[config.mk]
export PLATFORM = asap7
export DESIGN_NAME = pipelined_cla_addsub_flat
export DESIGN_NICKNAME = d
export VERILOG_FILES = /design/src/rtl/pipelined_cla_addsub_if.sv /design/src/rtl/pipelined_cla_addsub.sv /design/src/flat_wrapper.sv
export SDC_FILE = /design/constraint.sdc
export NUM_CORES = 1
export LEC_CHECK = 0
export BUFFER_PORTS_ARGS = -buffer_cell BUFx2_ASAP7_75t_R
export CORE_MARGIN = 1.2
export CORE_UTILIZATION = 60
export CORNER = BC
export CTS_CLUSTER_DIAMETER = 20
export DETAILED_ROUTE_END_ITERATION = 10
export PLACE_DENSITY = 0.86
export SLEW_MARGIN = 20
export SYNTH_ARGS = -nofsm -noshare
export SYNTH_HDL_FRONTEND = slang
export SYNTH_SLANG_ARGS = --single-unit
[constraint.sdc]
# times in ps, capacitances in fF
create_clock -name clk -period 1760 [get_ports clk]
set_clock_uncertainty 5 [all_clocks]
set_input_delay 88 -clock clk [delete_from_list [all_inputs] [get_ports clk]]
set_output_delay 88 -clock clk [all_outputs]
set_load 2 [all_outputs]
[src/rtl/pipelined_cla_addsub_if.sv]
// Operand-issue / writeback handshake bundle for the pipelined CLA add/subtract unit.
// The master side issues operands and accepts results; the slave side is the arithmetic unit.
interface pipelined_cla_addsub_if #(
  parameter int WIDTH = 32
);
  logic             in_valid;
  logic             in_ready;
  logic [WIDTH-1:0] a;
  logic [WIDTH-1:0] b;
  logic [1:0]       op;
  logic             cin;
  logic             out_valid;
  logic             out_ready;
  logic [WIDTH-1:0] sum;
  logic             carry;
  logic             overflow;
  logic             zero;
  logic             negative;

  modport master (
    output in_valid, a, b, op, cin, out_ready,
    input  in_ready, out_valid, sum, carry, overflow, zero, negative
  );

  modport slave (
    input  in_valid, a, b, op, cin, out_ready,
    output in_ready, out_valid, sum, carry, overflow, zero, negative
  );
endinterface

[src/rtl/pipelined_cla_addsub.sv]
// Pipelined carry-lookahead add/subtract unit: one SEG-bit segment per stage, carry registered
// between stages, flags formed in the last stage, whole pipe stalls when the result is not taken.
module pipelined_cla_addsub #(
  parameter int WIDTH  = 32,
  parameter int STAGES = 2,
  parameter int BLOCK  = 4
) (
  input  logic                 clk,
  input  logic                 rst_n,
  pipelined_cla_addsub_if.slave bus
);

  localparam int SEG  = WIDTH / STAGES;
  localparam int NGRP = SEG / BLOCK;
  localparam int L    = STAGES - 1;

  if (WIDTH % (STAGES * BLOCK) != 0) begin : g_bad_geometry
    $error("pipelined_cla_addsub: WIDTH must be a multiple of STAGES*BLOCK");
  end

  // One segment: BLOCK-bit lookahead groups whose group carries ripple into the next group.
  function automatic logic [SEG:0] seg_add(input logic [SEG-1:0] x,
                                           input logic [SEG-1:0] y,
                                           input logic           ci);
    logic [BLOCK-1:0] g;
    logic [BLOCK-1:0] p;
    logic [BLOCK:0]   c;
    logic [SEG-1:0]   s;
    logic             gc;
    logic             term;
    g    = '0;
    p    = '0;
    c    = '0;
    s    = '0;
    gc   = ci;
    term = 1'b0;
    for (int grp = 0; grp < NGRP; grp++) begin
      g = x[grp*BLOCK +: BLOCK] & y[grp*BLOCK +: BLOCK];
      p = x[grp*BLOCK +: BLOCK] ^ y[grp*BLOCK +: BLOCK];
      for (int i = 0; i <= BLOCK; i++) begin
        c[i] = gc;
        for (int j = 0; j < i; j++) begin
          c[i] = c[i] & p[j];
        end
        for (int j = 0; j < i; j++) begin
          term = g[j];
          for (int k = j + 1; k < i; k++) begin
            term = term & p[k];
          end
          c[i] = c[i] | term;
        end
      end
      s[grp*BLOCK +: BLOCK] = p ^ c[BLOCK-1:0];
      gc = c[BLOCK];
    end
    return {gc, s};
  endfunction

  logic             lv_valid [STAGES];
  logic [1:0]       lv_op    [STAGES];
  logic [WIDTH-1:0] lv_a     [STAGES];
  logic [WIDTH-1:0] lv_b     [STAGES];
  logic [WIDTH-1:0] lv_s     [STAGES];
  logic             lv_c     [STAGES];

  logic             out_valid_r;
  logic [WIDTH-1:0] sum_r;
  logic             carry_r;
  logic             overflow_r;
  logic             zero_r;
  logic             negative_r;

  logic             advance;
  logic [WIDTH-1:0] b_eff;
  logic             c0;

  // A single global enable: nothing moves while a finished result waits on the writeback side.
  assign advance = ~out_valid_r | bus.out_ready;
  assign b_eff   = bus.op[0] ? ~bus.b : bus.b;
  assign c0      = bus.op[1] ? (bus.cin ^ bus.op[0]) : bus.op[0];

  logic [SEG:0]     seg_r;
  logic [WIDTH-1:0] nx_s [STAGES];
  logic             nx_c [STAGES];

  always_comb begin
    seg_r = '0;
    for (int k = 0; k < STAGES; k++) begin
      seg_r                 = seg_add(lv_a[k][k*SEG +: SEG], lv_b[k][k*SEG +: SEG], lv_c[k]);
      nx_s[k]               = lv_s[k];
      nx_s[k][k*SEG +: SEG] = seg_r[SEG-1:0];
      nx_c[k]               = seg_r[SEG];
    end
  end

  logic [WIDTH-1:0] fin_sum;
  logic             fin_carry;
  logic             fin_ovf;

  // Subtract ops report borrow, which is the inverse of the raw adder carry.
  assign fin_sum   = nx_s[L];
  assign fin_carry = nx_c[L] ^ lv_op[L][0];
  assign fin_ovf   = (lv_a[L][WIDTH-1] == lv_b[L][WIDTH-1]) &&
                     (fin_sum[WIDTH-1] != lv_a[L][WIDTH-1]);

  always_ff @(posedge clk or negedge rst_n) begin
    if (!rst_n) begin
      for (int k = 0; k < STAGES; k++) begin
        lv_valid[k] <= 1'b0;
        lv_op[k]    <= '0;
        lv_a[k]     <= '0;
        lv_b[k]     <= '0;
        lv_s[k]     <= '0;
        lv_c[k]     <= 1'b0;
      end
      out_valid_r <= 1'b0;
      sum_r       <= '0;
      carry_r     <= 1'b0;
      overflow_r  <= 1'b0;
      zero_r      <= 1'b0;
      negative_r  <= 1'b0;
    end else if (advance) begin
      lv_valid[0] <= bus.in_valid;
      if (bus.in_valid) begin
        lv_op[0] <= bus.op;
        lv_a[0]  <= bus.a;
        lv_b[0]  <= b_eff;
        lv_s[0]  <= '0;
        lv_c[0]  <= c0;
      end
      for (int k = 1; k < STAGES; k++) begin
        lv_valid[k] <= lv_valid[k-1];
        lv_op[k]    <= lv_op[k-1];
        lv_a[k]     <= lv_a[k-1];
        lv_b[k]     <= lv_b[k-1];
        lv_s[k]     <= nx_s[k-1];
        lv_c[k]     <= nx_c[k-1];
      end
      out_valid_r <= lv_valid[L];
      sum_r       <= fin_sum;
      carry_r     <= fin_carry;
      overflow_r  <= fin_ovf;
      zero_r      <= (fin_sum == '0);
      negative_r  <= fin_sum[WIDTH-1];
    end
  end

  assign bus.in_ready  = advance;
  assign bus.out_valid = out_valid_r;
  assign bus.sum       = sum_r;
  assign bus.carry     = carry_r;
  assign bus.overflow  = overflow_r;
  assign bus.zero      = zero_r;
  assign bus.negative  = negative_r;

endmodule

[src/flat_wrapper.sv]
// flat-port wrapper written by rule: the top's interface ports become plain ports
module pipelined_cla_addsub_flat 
#(
  parameter int WIDTH  = 32,
  parameter int STAGES = 2,
  parameter int BLOCK  = 4
)
  (clk, rst_n, bus_in_valid, bus_a, bus_b, bus_op, bus_cin, bus_out_ready, bus_in_ready, bus_out_valid, bus_sum, bus_carry, bus_overflow, bus_zero, bus_negative);
  pipelined_cla_addsub_if #(.WIDTH(WIDTH)) bus_i ();
  input  logic clk;
  input  logic rst_n;
  input wire logic [$bits(bus_i.in_valid)-1:0] bus_in_valid;
  input wire logic [$bits(bus_i.a)-1:0] bus_a;
  input wire logic [$bits(bus_i.b)-1:0] bus_b;
  input wire logic [$bits(bus_i.op)-1:0] bus_op;
  input wire logic [$bits(bus_i.cin)-1:0] bus_cin;
  input wire logic [$bits(bus_i.out_ready)-1:0] bus_out_ready;
  output wire logic [$bits(bus_i.in_ready)-1:0] bus_in_ready;
  output wire logic [$bits(bus_i.out_valid)-1:0] bus_out_valid;
  output wire logic [$bits(bus_i.sum)-1:0] bus_sum;
  output wire logic [$bits(bus_i.carry)-1:0] bus_carry;
  output wire logic [$bits(bus_i.overflow)-1:0] bus_overflow;
  output wire logic [$bits(bus_i.zero)-1:0] bus_zero;
  output wire logic [$bits(bus_i.negative)-1:0] bus_negative;
  assign bus_i.in_valid = bus_in_valid;
  assign bus_i.a = bus_a;
  assign bus_i.b = bus_b;
  assign bus_i.op = bus_op;
  assign bus_i.cin = bus_cin;
  assign bus_i.out_ready = bus_out_ready;
  assign bus_in_ready = bus_i.in_ready;
  assign bus_out_valid = bus_i.out_valid;
  assign bus_sum = bus_i.sum;
  assign bus_carry = bus_i.carry;
  assign bus_overflow = bus_i.overflow;
  assign bus_zero = bus_i.zero;
  assign bus_negative = bus_i.negative;
  pipelined_cla_addsub #(.WIDTH(WIDTH), .STAGES(STAGES), .BLOCK(BLOCK)) u_core (.clk(clk), .rst_n(rst_n), .bus(bus_i));
endmodule
* Yosys cells after proc, flatten, opt, wreduce, memory -nomap -nowiden
Cells that the tools add are included.
** Storage, ports and cells
- Flip-flop bits (word level) :: 187
- Logic and storage cells :: 213
- Output and inout port bits :: 38
- Input port bits :: 71
** Operators by class
- Equal/unequal tests :: 2
- Reductions and logical operators :: 3
- Bitwise gates (word level) :: 189
- Multiplexer cells :: 2
** Operator list (count)
- 1-bit OR :: 81
- 1-bit bitwise AND :: 80
- 4-bit XOR :: 16
- 4-bit bitwise AND :: 8
- 32-bit zero test :: 1
- 32-bit two-way mux :: 1
- 32-bit NOT :: 1
- 2-bit AND reduction :: 1
- 1-bit XOR :: 2
- 1-bit equality test :: 1
- 1-bit logical AND :: 1
- 1-bit two-way mux :: 1
- 1-bit != test :: 1
- 1-bit NOT :: 1

* Longest topological paths before layout
Gate-level depths: netlist of the first run.
- Depth after elaboration :: 34
- Mapped depth :: 32
- Gate-level depth less buffers :: 32

* Worst setup path after synthesis of the first run
No wires, ideal clock.
- Path type :: register to register
- From :: register u_core.lv_b[16] (netlist name)
- To :: register u_core.zero_r (netlist: u_core.bus.zero)
- Setup time :: 14.9 ps
- Path buffers :: 0
- Stages on the path, launching flop included :: 30
- Period minus slack after synthesis :: 605.4 ps
- Arrival :: 585.6 ps
- Data required time :: 1740.1 ps
- Slack :: 1154.6 ps
- Cells stage by stage :: DFFASRHQNx1 FAx1 INVx1 FAx1 INVx1 FAx1 INVx1 FAx1 INVx1 MAJx2 MAJx2 FAx1 INVx1 FAx1 INVx1 MAJx2 MAJx2 FAx1 INVx1 FAx1 FAx1 INVx1 FAx1 INVx1 FAx1 FAx1 OR4x1 OR4x1 NOR3x1 AO32x2
** On the way
- Word-level cells in the longest chain between the ends :: 33
- Elaborated cells between the ends (all ways) :: 61
- Classes of those cells :: 60 x bitwise; 1 x reduce/logical
** Ends and longest elaborated chain
- from (decl) :: line pipelined_cla_addsub.sv:62 : logic [WIDTH-1:0] lv_b [STAGES];
- from (signal, indexed assignment) :: line pipelined_cla_addsub.sv:135 : lv_b[k] <= lv_b[k-1];
- 4-bit XOR :: line pipelined_cla_addsub.sv:39 : p = x[grp*BLOCK +: BLOCK] ^ y[grp*BLOCK +: BLOCK];
- 1-bit bitwise AND (4 in a row) :: line pipelined_cla_addsub.sv:43 : c[i] = c[i] & p[j];
- 1-bit OR * (4 in a row) :: line pipelined_cla_addsub.sv:50 : c[i] = c[i] | term;
- 1-bit bitwise AND * (4 in a row) :: line pipelined_cla_addsub.sv:43
- 1-bit OR * (4 in a row) :: line pipelined_cla_addsub.sv:50
- 1-bit bitwise AND * (4 in a row) :: line pipelined_cla_addsub.sv:43
- 1-bit OR * (4 in a row) :: line pipelined_cla_addsub.sv:50
- 1-bit bitwise AND * (3 in a row) :: line pipelined_cla_addsub.sv:43
- 1-bit OR * (3 in a row) :: line pipelined_cla_addsub.sv:50
- 4-bit XOR * :: line pipelined_cla_addsub.sv:53 : s[grp*BLOCK +: BLOCK] = p ^ c[BLOCK-1:0];
- named net u_core.fin_sum[31] :: line pipelined_cla_addsub.sv:96 : logic [WIDTH-1:0] fin_sum;
- 32-bit zero test * :: line pipelined_cla_addsub.sv:143 : zero_r <= (fin_sum == '0);
- to (signal assigned) :: line pipelined_cla_addsub.sv:143
- to (decl) :: line pipelined_cla_addsub.sv:70 : logic zero_r;
The timed path passes the listed nets; every way through them passes the cells marked *.
A chain may end at the register's enable or synchronous reset.

* Worst setup path in the final report of the first run
Same ends and word-level chain as after synthesis.

==> results.md, run 1 <==
Outcome:
- The flow ran to the end, and the final reports show no timing, DRC or antenna violations.

Routing:
- The average wire length per cell after detail routing is 1.83 um.
- The average via count per standard cell is 6.43.
- Wires add up to 1910 um.
- The DRC marker count from the first detailed-route iteration is 251.
- The count of nets left with antenna violations once routing finished came out at 0.
- The first detailed-routing pass ran for 4 iterations.
- The post-detailed-route DRC marker count is 0.
- The overall via count from detail_route is 6719.

Critical path:
- The critical path in this run is classified as reg -> reg.
- The critical path startpoint is u_core.lv_b[16].
- Of all nets on the critical path, the largest fanout is 3.
- The most common cell type on the critical path is FAx1_ASAP7_75t_R.
- The worst register-to-register path has a setup slack of 1123 ps.
- The worst setup path is captured at a register.
- The startpoint identified for the worst register-to-register timing path is u_core.lv_b[16].
- On the worst path, the slowest cell contributes a delay of 49 ps.
- The count of cell instances traversed by the critical path is 29.
- For the worst flop-to-flop path, the logic depth is 29.
- The slowest stage of the critical path is the DFFASRHQNx1_ASAP7_75t_R cell.
- The worst setup path is launched from a register.
- The capturing element of the worst setup path is u_core.bus.zero.
- In this run the critical register-to-register path is captured at u_core.bus.zero.
- Data on the critical path is required at its endpoint by 1801 ps.
- At the worst endpoint, the arrival time is 678 ps.
- The family with the most delay on the worst path is adder cells.
- The total buffers and inverters traversed by the critical path is 9.

Power and ir drop:
- The design draws 589 uW.
- IR analysis of the VDD net gives a maximum drop of 1.48 mV.
- The total leakage power is 63.0 nW.
- The cell area power density is 4530 nW/um2.

Synth:
- The synthesized netlist contains 27 unique library cells.
- After synthesis, flip-flops and latches occupy 53.2% of the total area.
- The share of the synthesized area in the top cell type is 53.2%.
- The cell count after synthesis came out at 691.
- The synthesis-stage register bit count is 154.
- The count of yosys warnings during synthesis is 1.
- After synthesis, the most frequently instantiated cells are 154 x DFFASRHQNx1_ASAP7_75t_R, 97 x INVx1_ASAP7_75t_R, 63 x AO21x1_ASAP7_75t_R.
- Of all cell types, the one taking the most synthesized area is DFFASRHQNx1_ASAP7_75t_R.
- The most common cell in the synthesized netlist is DFFASRHQNx1_ASAP7_75t_R.
- The mean cell area of the mapped netlist is 0.159 um2.
- Yosys attributes the largest share of cell area to DFFASRHQNx1_ASAP7_75t_R 53%, OA21x2_ASAP7_75t_R 5.5%, FAx1_ASAP7_75t_R 5.4%.
- In this run the cell area of the synthesized design comes to 110 um2.
- For this run, asynchronously set or reset flops after synthesis account for 100%.
- The most common flop cell mapped by yosys is DFFASRHQNx1_ASAP7_75t_R.

STA:
- The worst setup slack after layout is 1123 ps.
- The worst path uses 36.2% of the clock period.
- The worst-margin pin slew is 225 ps.
- Setup violations remaining at the end of the flow were counted as 0.
- The worst pin sits at a relative slew slack of 29.6%.
- The number of hold-slack violations in the final timing report is 0.
- Adding up every negative setup slack in the final design gives 0 ps.
- The final max-slew violation count is 0.
- The peak clock frequency supported by timing is 1570 MHz.
- Hold timing on the final database bottoms out at a slack of 22.9 ps.
- The clock period minus final worst setup slack is 637 ps.
- Setup repair after global routing left no endpoint under its margin.

Floorplanning:
- The floorplan step defined a die boundary enclosing 253 um2.
- The horizontal die dimension is 15.9 um.
- In this run the count of I/O pins placed on the die edge is 109.
- The chip height is 15.9 um.
- The initial cell density of the core is 61.7%.
- The core region is 178 um2.
- The number of placement rows is 49.

Clock network:
- The post-CTS setup-driven buffer insertion count is 0.
- The number of instances resized during post-cts repair is 0.
- The clock latency reported for the late side of the worst-skew pair is 63 ps.
- After clock tree synthesis, the clock-pin slew on the worst setup and hold paths is 11 ps.
- The buffer type at the clock tree root is BUFx4_ASAP7_75t_R.
- Counting every sink on the clock net gives 154.
- The clock tree from TritonCTS is done.
- The total of hold buffers inserted after clock tree synthesis is 0.
- The H-tree was split into 4 levels.
- In this run, CTS created clock tree buffers numbering 17.
- The maximum count of clock buffers along a single path is 2.

Placed design:
- Counting tap cells, the placed design contains a total of 1012 instances.
- In this run the cell area measured after placement is 124 um2.
- The detailed-placement wirelength estimate is 1400 um.
- The number of I/O port buffers is 108.
- The routability congestion estimate is 0.587.
- The worst slack at placement is 1125 ps.

Final layout:
- The growth of design area from synthesis to finish is 18.6%.
- The finished cells cover 130 um2.
- At the end of the flow, the number of nets in the layout was 1035.
- For this run, the share of the core covered by cells in the final layout is 73.1%.
- The post-layout instance count excluding filler cells is 1045.
- The final antenna diode count is 0.
- The filler cells instantiated in the layout total 870.
- The share of layout cells above drive strength 1 is 32.6%.

GRT:
- Across every metal layer, demand over resource in global routing totals 9.73%.
- For this run the aggregate overflow at the end of global routing stands at 0.
- The first global-routing pass estimated 3130 um of wire.
- The via count of the first global-routing pass came to 6407.
- The largest net degree at the start of global routing is 89.

Hold path:
- The kind of path behind the tightest hold check is in -> async.

Job:
- The tool flagged a number of max-cap violations equal to 0.
-- routing by layer --
metal | vias to the layer above | routed length [um] | track usage [%]
M1 | 2433 | - | -
M2 | 3712 | 644 | 23.4
M3 | 489 | 904 | 18.2
M4 | 85 | 269 | 3.25
M5 | 0 | 92 | 3.55
M6 | 0 | 0 | 0
M7 | - | 0 | 0
-- power by group --
group / internal [mW] / switching (mW)
Clock: 0.0760 / 0.0489
Sequential: 0.193 / 0.0338
Combinational: 0.116 / 0.121
Total: 0.385 / 0.204
-- kinds of logic after synthesis --
kind of cell    after synthesis  share of synthesized area (%)
xor+xnor                     39                           5.70
compound gates              170                           15.6
fa+ha+maj                    35                           6.11
simple gates                153                           12.4
other cells                   1                         0.0399
buf+inv                     139                           6.89
flops                       154                           53.2
-- worst min path at each step --
stage                            to  slack, ps  cells after the start          startpoint
6_report         u_core.bus.sum[27]         23                      1               rst_n
3_5_place_dp   u_core.bus.out_valid         33                      1  u_core.lv_valid[0]
2_1_floorplan  u_core.bus.out_valid         31                      1  u_core.lv_valid[0]
5_1_grt          u_core.bus.sum[24]         20                      1               rst_n
4_1_cts             u_core.lv_a[48]         32                      2           bus_a[16]
3_3_place_gp   u_core.bus.out_valid         32                      1  u_core.lv_valid[0]
-- cell type report --
cell class              count  area [um2]  share of cell area (%)
flip-flops and latches    154        58.4                    44.9
multi-input cells         397        43.8                    33.6
repair buffers            113        8.85                    6.80
tie cells                 154        6.74                    5.18
clock buffers              26        4.84                    3.72
inverters                  98        4.32                    3.32
well taps                  98        2.86                    2.20
clock inverters             5       0.379                   0.291
-- worst reg2reg max path: cells and delay by family (launching register included) --
kind | cells | stage delay [ps]
buf+inv | 9 | 131
compound gates | 1 | 22
simple gates | 3 | 71
fa+ha+maj | 16 | 345
flops | 1 | 49
-- flip-flops by register name, summed over array words and instances, names as in the netlist --
| name | cells |
|---|---|
| u_core.lv_valid | 2 |
| u_core.lv_op | 2 |
| u_core.fin_sum | 16 |
| u_core.bus.negative | 1 |
| u_core.lv_a | 48 |
| u_core.lv_c | 2 |
| u_core.bus.zero | 1 |
| u_core.bus.overflow | 1 |
| u_core.bus.sum | 31 |
| u_core.bus.out_valid | 1 |
| u_core.bus.carry | 1 |
| u_core.lv_b | 48 |
-- placed cells by master, fill, tap and decap left out --
cell type and n:
DFFASRHQNx1_ASAP7_75t_R 154, INVx4_ASAP7_75t_R 1, BUFx4_ASAP7_75t_R 1, AND4x1_ASAP7_75t_R 2, NOR3x1_ASAP7_75t_R 1, XNOR2x2_ASAP7_75t_R 7
BUFx10_ASAP7_75t_R 16, OA21x2_ASAP7_75t_R 59, OAI21x1_ASAP7_75t_R 1, BUFx6f_ASAP7_75t_R 1, TIEHIx1_ASAP7_75t_R 154, NAND2x2_ASAP7_75t_R 1
AO21x1_ASAP7_75t_R 63, BUFx8_ASAP7_75t_R 8, FAx1_ASAP7_75t_R 29, AO32x2_ASAP7_75t_R 1, INVx3_ASAP7_75t_R 5, NAND2x1_ASAP7_75t_R 47
NOR2x1_ASAP7_75t_R 23, BUFx3_ASAP7_75t_R 3, OR3x1_ASAP7_75t_R 1, BUFx16f_ASAP7_75t_R 2, OR4x1_ASAP7_75t_R 4, AND5x1_ASAP7_75t_R 2
INVx1_ASAP7_75t_R 97, AND2x2_ASAP7_75t_R 57, OA211x2_ASAP7_75t_R 1, AND3x1_ASAP7_75t_R 15, XOR2x2_ASAP7_75t_R 32, BUFx2_ASAP7_75t_R 108
MAJx2_ASAP7_75t_R 6, AOI21x1_ASAP7_75t_R 45
Note: power is estimated with default switching activity, not from simulation.
==> run 2, diff against run 1 <==
- CORE_UTILIZATION: 60 -> 59
- PLACE_DENSITY: 0.86 -> 0.84
- clock period: 1760 -> 620 ps (I/O delays scaled with it)
==> results.md, run 2 (same netlist as run 1, synthesis figures left out) <==
Critical path:
- The cell count of the worst reg-to-reg path is 29.
- The capturing element of the worst setup path is u_core.bus.zero.
- Data on the critical path is required at its endpoint by 661 ps.
- The data arrival time of the critical path is 653 ps.
- The end of the worst register-to-register path is u_core.bus.zero.
- The worst setup path is captured at a register.
- The delay of the slowest cell on the worst path is 49 ps.
- The critical path starts at u_core.lv_b[16].
- The most common cell type on the critical path is FAx1_ASAP7_75t_R.
- In this run the critical register-to-register path is launched from u_core.lv_b[16].
- The nature of the critical path startpoint is a register.
- The setup check on the worst reg-to-reg path leaves a slack of 9 ps.
- The slowest stage of the critical path belongs to the cell DFFASRHQNx1_ASAP7_75t_R.
- The maximum fanout along the worst path is 2.
- The start-to-end type of the worst setup path is reg -> reg.

Placed design:
- The placed standard-cell area is 125 um2.
- The placed instance count is 1016.
- Buffers placed on the I/O ports in this run total 108.
- Detailed placement finished with a half-perimeter wire length of 1410 um.
- Prior to clock tree synthesis, the placed netlist has a worst setup slack of 0.978 ps.
- The routability congestion estimate is 0.559.

Routing:
- The DRC marker count from the first detailed-route iteration is 192.
- The detail route stage leaves a number of antenna-violating nets equal to 0.
- The M3 routed wirelength is 1040 um.
- Dividing the detail-routed wire length by the instance count gives 1.83 um.
- Dividing the detail-routed via count by the number of cells gives 6.32.
- Wires add up to 2130 um.
- The post-detailed-route DRC marker count is 0.
- The detailed router put a total of 735 um of wire on M2.
- Wire segments on M4 add up to 276 um in the final route.
- Summing over every cut layer, the via total after detailed routing is 7358.
- The pre-antenna-repair detailed-routing pass consisted of 4 iterations.

STA:
- The clock period minus final worst setup slack is 611 ps.
- After layout, the worst path uses 98.6% of the clock period.
- The worst-margin pin slew is 246 ps.
- Measured against its own limit, the worst slew margin works out to 23.2%.
- The tightest hold margin is -1.22 ps.
- The worst path meets setup with 8.74 ps of slack.
- Setup repair after global routing could not meet its margin everywhere.
- The final max-slew violation count is 0.
- The number of hold-slack violations in the final timing report is 1.
- Based on the critical path, the design can be clocked at up to 1640 MHz.
- The count of final setup violators is 0.

Floorplanning:
- The full die area is 257 um2.
- The area of the core is 179 um2.
- The chip height is 16.0 um.
- During I/O placement, the number of pins put on the boundary was 109.
- For this configuration, the core starts out at a cell density of 61.2%.
- In this run the horizontal extent of the chip is 16.0 um.
- Row generation in the floorplan step produced 49 rows.

Final layout:
- After the flow finishes, the layout carries non-filler instances totaling 1165.
- The library cell used most frequently in the layout, excluding fill and tap cells, is BUFx2_ASAP7_75t_R.
- The final antenna diode count is 0.
- Of the cells placed in the final design, the portion with a size suffix greater than 1 is 40.2%.
- The growth of design area from synthesis to finish is 26.6%.
- The post-route core utilization is 77.4%.
- The top cell types in the final layout, fill and taps aside, are 222 x BUFx2_ASAP7_75t_R, 154 x DFFASRHQNx1_ASAP7_75t_R, 154 x TIEHIx1_ASAP7_75t_R, 97 x INVx1_ASAP7_75t_R, 63 x AO21x1_ASAP7_75t_R.
- The finished cells cover 139 um2.
- At the end of the flow, the number of nets in the layout was 1154.

Job:
- The number of maximum-capacitance violations is 0.

Clock network:
- In this run, post-CTS repair resized a total of 0 instances.
- The number of levels the H-tree was split into is 4.
- The tree is rooted in a BUFx4_ASAP7_75t_R.
- The clock passes through at most 2 buffers.
- For the worst-skew pair, the clock arrives at the later sink with an insertion delay of 62 ps.
- Buffers inserted during clock tree synthesis total 17.
- The clock tree from TritonCTS is done.
- Counting every sink on the clock net gives 154.
- After clock tree synthesis, the clock-pin slew on the worst setup and hold paths is 13 ps.

Outcome:
- The final reports fail on hold timing.
- The flow ran to the end, but the final reports show violations.

Hold path:
- The kind of path behind the tightest hold check is in -> async.

GRT:
- The first-pass GRT wire length is 3460 um.
- Global routing used 10.3% of the available tracks.
- The largest net degree at the start of global routing is 101.
- The via count of the first global-routing pass is 6894.
- The sum of overflow across all layers after global routing is 0.

Power and ir drop:
- The total power consumption of the routed design is 1.73 mW.
- The cell area power density is 12500 nW/um2.
- The total leakage power is 68.2 nW.
- The worst-case IR drop observed on VDD is 3.67 mV.
## run 2: changes by cell type in the layout (fill, tap and decap cells not counted)
cell / delta
BUFx12_ASAP7_75t_R: +4
BUFx2_ASAP7_75t_R: +114
BUFx16f_ASAP7_75t_R: -2
BUFx8_ASAP7_75t_R: -4
BUFx6f_ASAP7_75t_R: +1
BUFx3_ASAP7_75t_R: +5
INVx5_ASAP7_75t_R: +2
## run 2: how the worst min path moves through the flow
stage | startpoint | to | slack [ps] | cells after the start
floorplan | rst_n | u_core.bus.carry | 9 | 0
global placement | u_core.lv_valid[0] | u_core.bus.out_valid | 32 | 1
detailed placement | u_core.lv_valid[0] | u_core.bus.out_valid | 32 | 1
CTS | bus_a[26] | u_core.lv_a[58] | 0.1 | 4
global route | bus_a[19] | u_core.lv_a[51] | 0.3 | 4
finish | rst_n | u_core.lv_b[36] | -1 | 3
## run 2: area by class of cell
type,count,area (um2)
clock buffers,25,5.00
inverters,98,4.32
tie cells,154,6.74
clock inverters,7,0.583
fillers,783,40.5
well taps,98,2.86
multi-input cells,397,43.8
flip-flops and latches,154,58.4
repair buffers,232,17.2
## run 2: worst max-delay path: cells and delay by family, from the launching register on
family	cells	cell delay [ps]
adders and majority gates	16	335
AOI/OAI and AO/OA	1	21
buffers and inverters	9	118
and+or+nand+nor	3	66
DFF	1	49
## run 2: repair_timing
item	CTS	global route
setup endpoints to repair	1	2
hold endpoints to repair	68	10
pin swaps	6	14
hold buffers	113	2
setup buffers	1	1
## run 2: where the power goes
| group | leakage, nW | internal, mW | switching (mW) |
|---|---|---|---|
| combinational | 44.6 | 0.356 | 0.355 |
| sequential | 18.4 | 0.548 | 0.0969 |
| clock | 5.15 | 0.230 | 0.147 |
## run 2: per-layer routing
layer / track usage [%] / vias up / share of wire [%]
M7: 0 / - / 0
M6: 0 / 0 / 0
M5: 3.32 / 0 / 3.8
M4: 3.13 / 75 / 13
M3: 19.7 / 570 / 49
M2: 24.9 / 4040 / 34
M1: - / 2673 / -
## run 2: through the flow
stage / hold slack, ps / setup TNS (ps)
after detailed placement: 31.9 / 0
after global routing: 0.344 / -12.3
final: -1.22 / 0
after CTS: 0.102 / 0
after global placement: 32.3 / 0
after floorplan: 9.10 / 0
==> run 3, diff against run 2 <==
- CORE_UTILIZATION: 59 -> 60
- CTS_BUF_LIST: default -> BUFx4_ASAP7_75t_R
- PLACE_DENSITY: 0.84 -> 0.86
==> results.md, run 3 (same netlist as run 1, synthesis figures left out) <==
Critical path:
- Tracing the worst setup path back leads to its startpoint at u_core.lv_c[0].
- The largest individual stage delay along the critical path comes from the cell DFFASRHQNx1_ASAP7_75t_R.
- The worst setup path is launched from a register.
- The critical path is of the reg -> reg type.
- STA classifies the critical path endpoint as a register.
- The capturing element of the worst setup path is u_core.bus.zero.
- The maximum fanout along the worst path is 2.
- The worst register-to-register path begins at u_core.lv_c[0].
- The cell count of the worst reg-to-reg path is 29.
- For flop-to-flop paths, the worst setup slack is 15 ps.
- Counting stages on the worst path, the most repeated cell is FAx1_ASAP7_75t_R.
- Data on the critical path is required at its endpoint by 657 ps.
- In this design, the stage delay of the slowest critical-path cell is 51 ps.
- The end of the worst register-to-register path is u_core.bus.zero.
- The data arrival time of the critical path is 643 ps.

STA:
- The number of hold-slack violations in the final timing report is 0.
- Setup repair after global routing could not meet its margin everywhere.
- The ratio of final minimum period to clock period is 97.6%.
- The peak clock frequency supported by timing is 1650 MHz.
- The count of final setup violators is 0.
- Headroom to the max-slew limit came out at 45.6%.
- The final max-slew violation count is 0.
- At the pin with the least slew margin, the transition time is 174 ps.
- The clock period minus final worst setup slack is 605 ps.
- Hold timing on the final database bottoms out at a slack of 3.05 ps.

Final layout:
- The final antenna diode count is 0.
- The share of layout cells above drive strength 1 is 39.4%.
- The top cell types in the final layout, fill and taps aside, are 204 x BUFx2_ASAP7_75t_R, 154 x DFFASRHQNx1_ASAP7_75t_R, 154 x TIEHIx1_ASAP7_75t_R, 97 x INVx1_ASAP7_75t_R, 63 x AO21x1_ASAP7_75t_R.
- The growth of design area from synthesis to finish is 23.4%.
- Leaving out fill and tap cells, the most frequent cell in the layout is BUFx2_ASAP7_75t_R.
- For this run, the post-layout net count is 1139.
- The layout has 848 filler cells.

GRT:
- Entering global routing, the biggest net connects 126 pins.
- The M2 usage is 24.0%.
- The M4 track demand over resource is 2.99%.
- The routing layer with the top usage in global route is M2.
- The routing usage on M3 is 18.7%.
- The total overflow left after global routing is 0.
- For this run, the total global-route usage over all layers was measured as 9.98%.
- The via count of the first global-routing pass is 6677.
- The first-pass GRT wire length is 3220 um.

Clock network:
- After clock tree synthesis, the clock-pin slew on the worst setup and hold paths is 20 ps.
- The buffer type at the clock tree root is BUFx4_ASAP7_75t_R.
- The H-tree was split into 4 levels.
- The number of clock buffers inserted by TritonCTS is 17.
- The clock tree from TritonCTS is done.
- The clock latency reported for the late side of the worst-skew pair is 57 ps.
- No sink is reached through more buffers than the 2 on the longest clock path.
- CTS saw 154 sinks.

Power and ir drop:
- The total power consumption of the routed design is 1.57 mW.
- In this run the power density over the cells is 11600 nW/um2.
- The worst-case IR drop observed on VDD is 3.29 mV.
- In this run the static leakage power is 64.9 nW.

Routing:
- After detailed routing, the number of vias per cell comes to 6.33.
- Dividing the detail-routed wire length by the instance count gives 1.78 um.
- The post-detailed-route DRC marker count is 0.
- For this block, the initial DRC count from the detailed router was 251.
- For this block, the via count after detailed routing is 7284.
- The wire length after detailed routing is 2050 um.
- The number of iterations in the first detailed-routing pass is 5.
- The remaining antenna violation count is 0.

Job:
- Across the run, the number of max-cap violations was 0.

Placed design:
- The detailed-placement wirelength estimate is 1410 um.
- The routability congestion estimate is 0.602.
- Input and output buffers added on the ports amount to 108.

Floorplanning:
- The number of placed I/O pins is 109.
- The number of placement rows is 49.
- The chip height is 15.9 um.
- The area of the core is 178 um2.
- The initial utilization of the core area, before any placement, comes to 61.7%.
- The die is 15.9 um wide.
- The die covers 253 um2.

Hold path:
- The min-delay analysis places its worst path in the category in -> reg.

Outcome:
- The run finished with clean final reports.
run 3: final cells by class:
cell class / count / area, um2 / share of cell area, %
clock buffers: 18 / 1.84 / 1.36
clock inverters: 14 / 1.20 / 0.883
inverters: 98 / 4.32 / 3.19
multi-input cells: 397 / 43.8 / 32.3
flip-flops and latches: 154 / 58.4 / 43.1
well taps: 98 / 2.86 / 2.11
tie cells: 154 / 6.74 / 4.98
repair buffers: 217 / 16.3 / 12.0
run 3: repair_timing:
item                                    4_1_cts  5_1_grt
endpoints found under the setup margin        0        2
hold buffers                                 90        7
setup buffers                                 0        2
endpoints found under the hold margin        92       25
gates resized for setup                       0        0
run 3: critical path: cells and delay by family (launching register included):
family / cells / cell delay (ps)
simple gates: 3 / 67
fa+ha+maj: 16 / 332
flops: 1 / 51
buf+inv: 9 / 113
compound gates: 1 / 21
run 3: worst min path at each step:
stage / slack (ps) / end / cells after the start / from
after floorplan: 9 / u_core.bus.carry / 0 / rst_n
after global placement: 31 / u_core.bus.out_valid / 1 / u_core.lv_valid[0]
after detailed placement: 32 / u_core.bus.out_valid / 1 / u_core.lv_valid[0]
after CTS: 0.009 / u_core.lv_b[47] / 3 / bus_b[15]
after global routing: 0.4 / u_core.lv_a[32] / 4 / bus_a[0]
final: 3 / u_core.lv_a[33] / 4 / bus_a[1]
run 3: metal layers:
| layer | wire [um] | vias to the layer above |
|---|---|---|
| M6 | 0 | 2 |
| M3 | 993 | 593 |
| M2 | 660 | 3944 |
| M1 | - | 2642 |
| M4 | 291 | 101 |
| M5 | 97 | 2 |
| M7 | 3 | - |
run 3: where the power goes:
part	total (mW)	internal [mW]	switching (mW)
Combinational	0.701	0.351	0.350
Sequential	0.641	0.544	0.0963
Clock	0.226	0.0831	0.143
Total	1.57	0.978	0.590
run 3: through the flow:
step	area (um2)	cells	setup TNS (ps)	worst slack [ps]	utilization (%)
after floorplan	116	844	0	14.6	-
after global placement	125	1018	0	15.9	70.2
final	135	1150	0	14.6	76.1
after detailed placement	125	1018	0	4.51	70.2
after global routing	135	1150	-11.4	-8.07	76.1
after CTS	134	1140	0	1.68	75.5
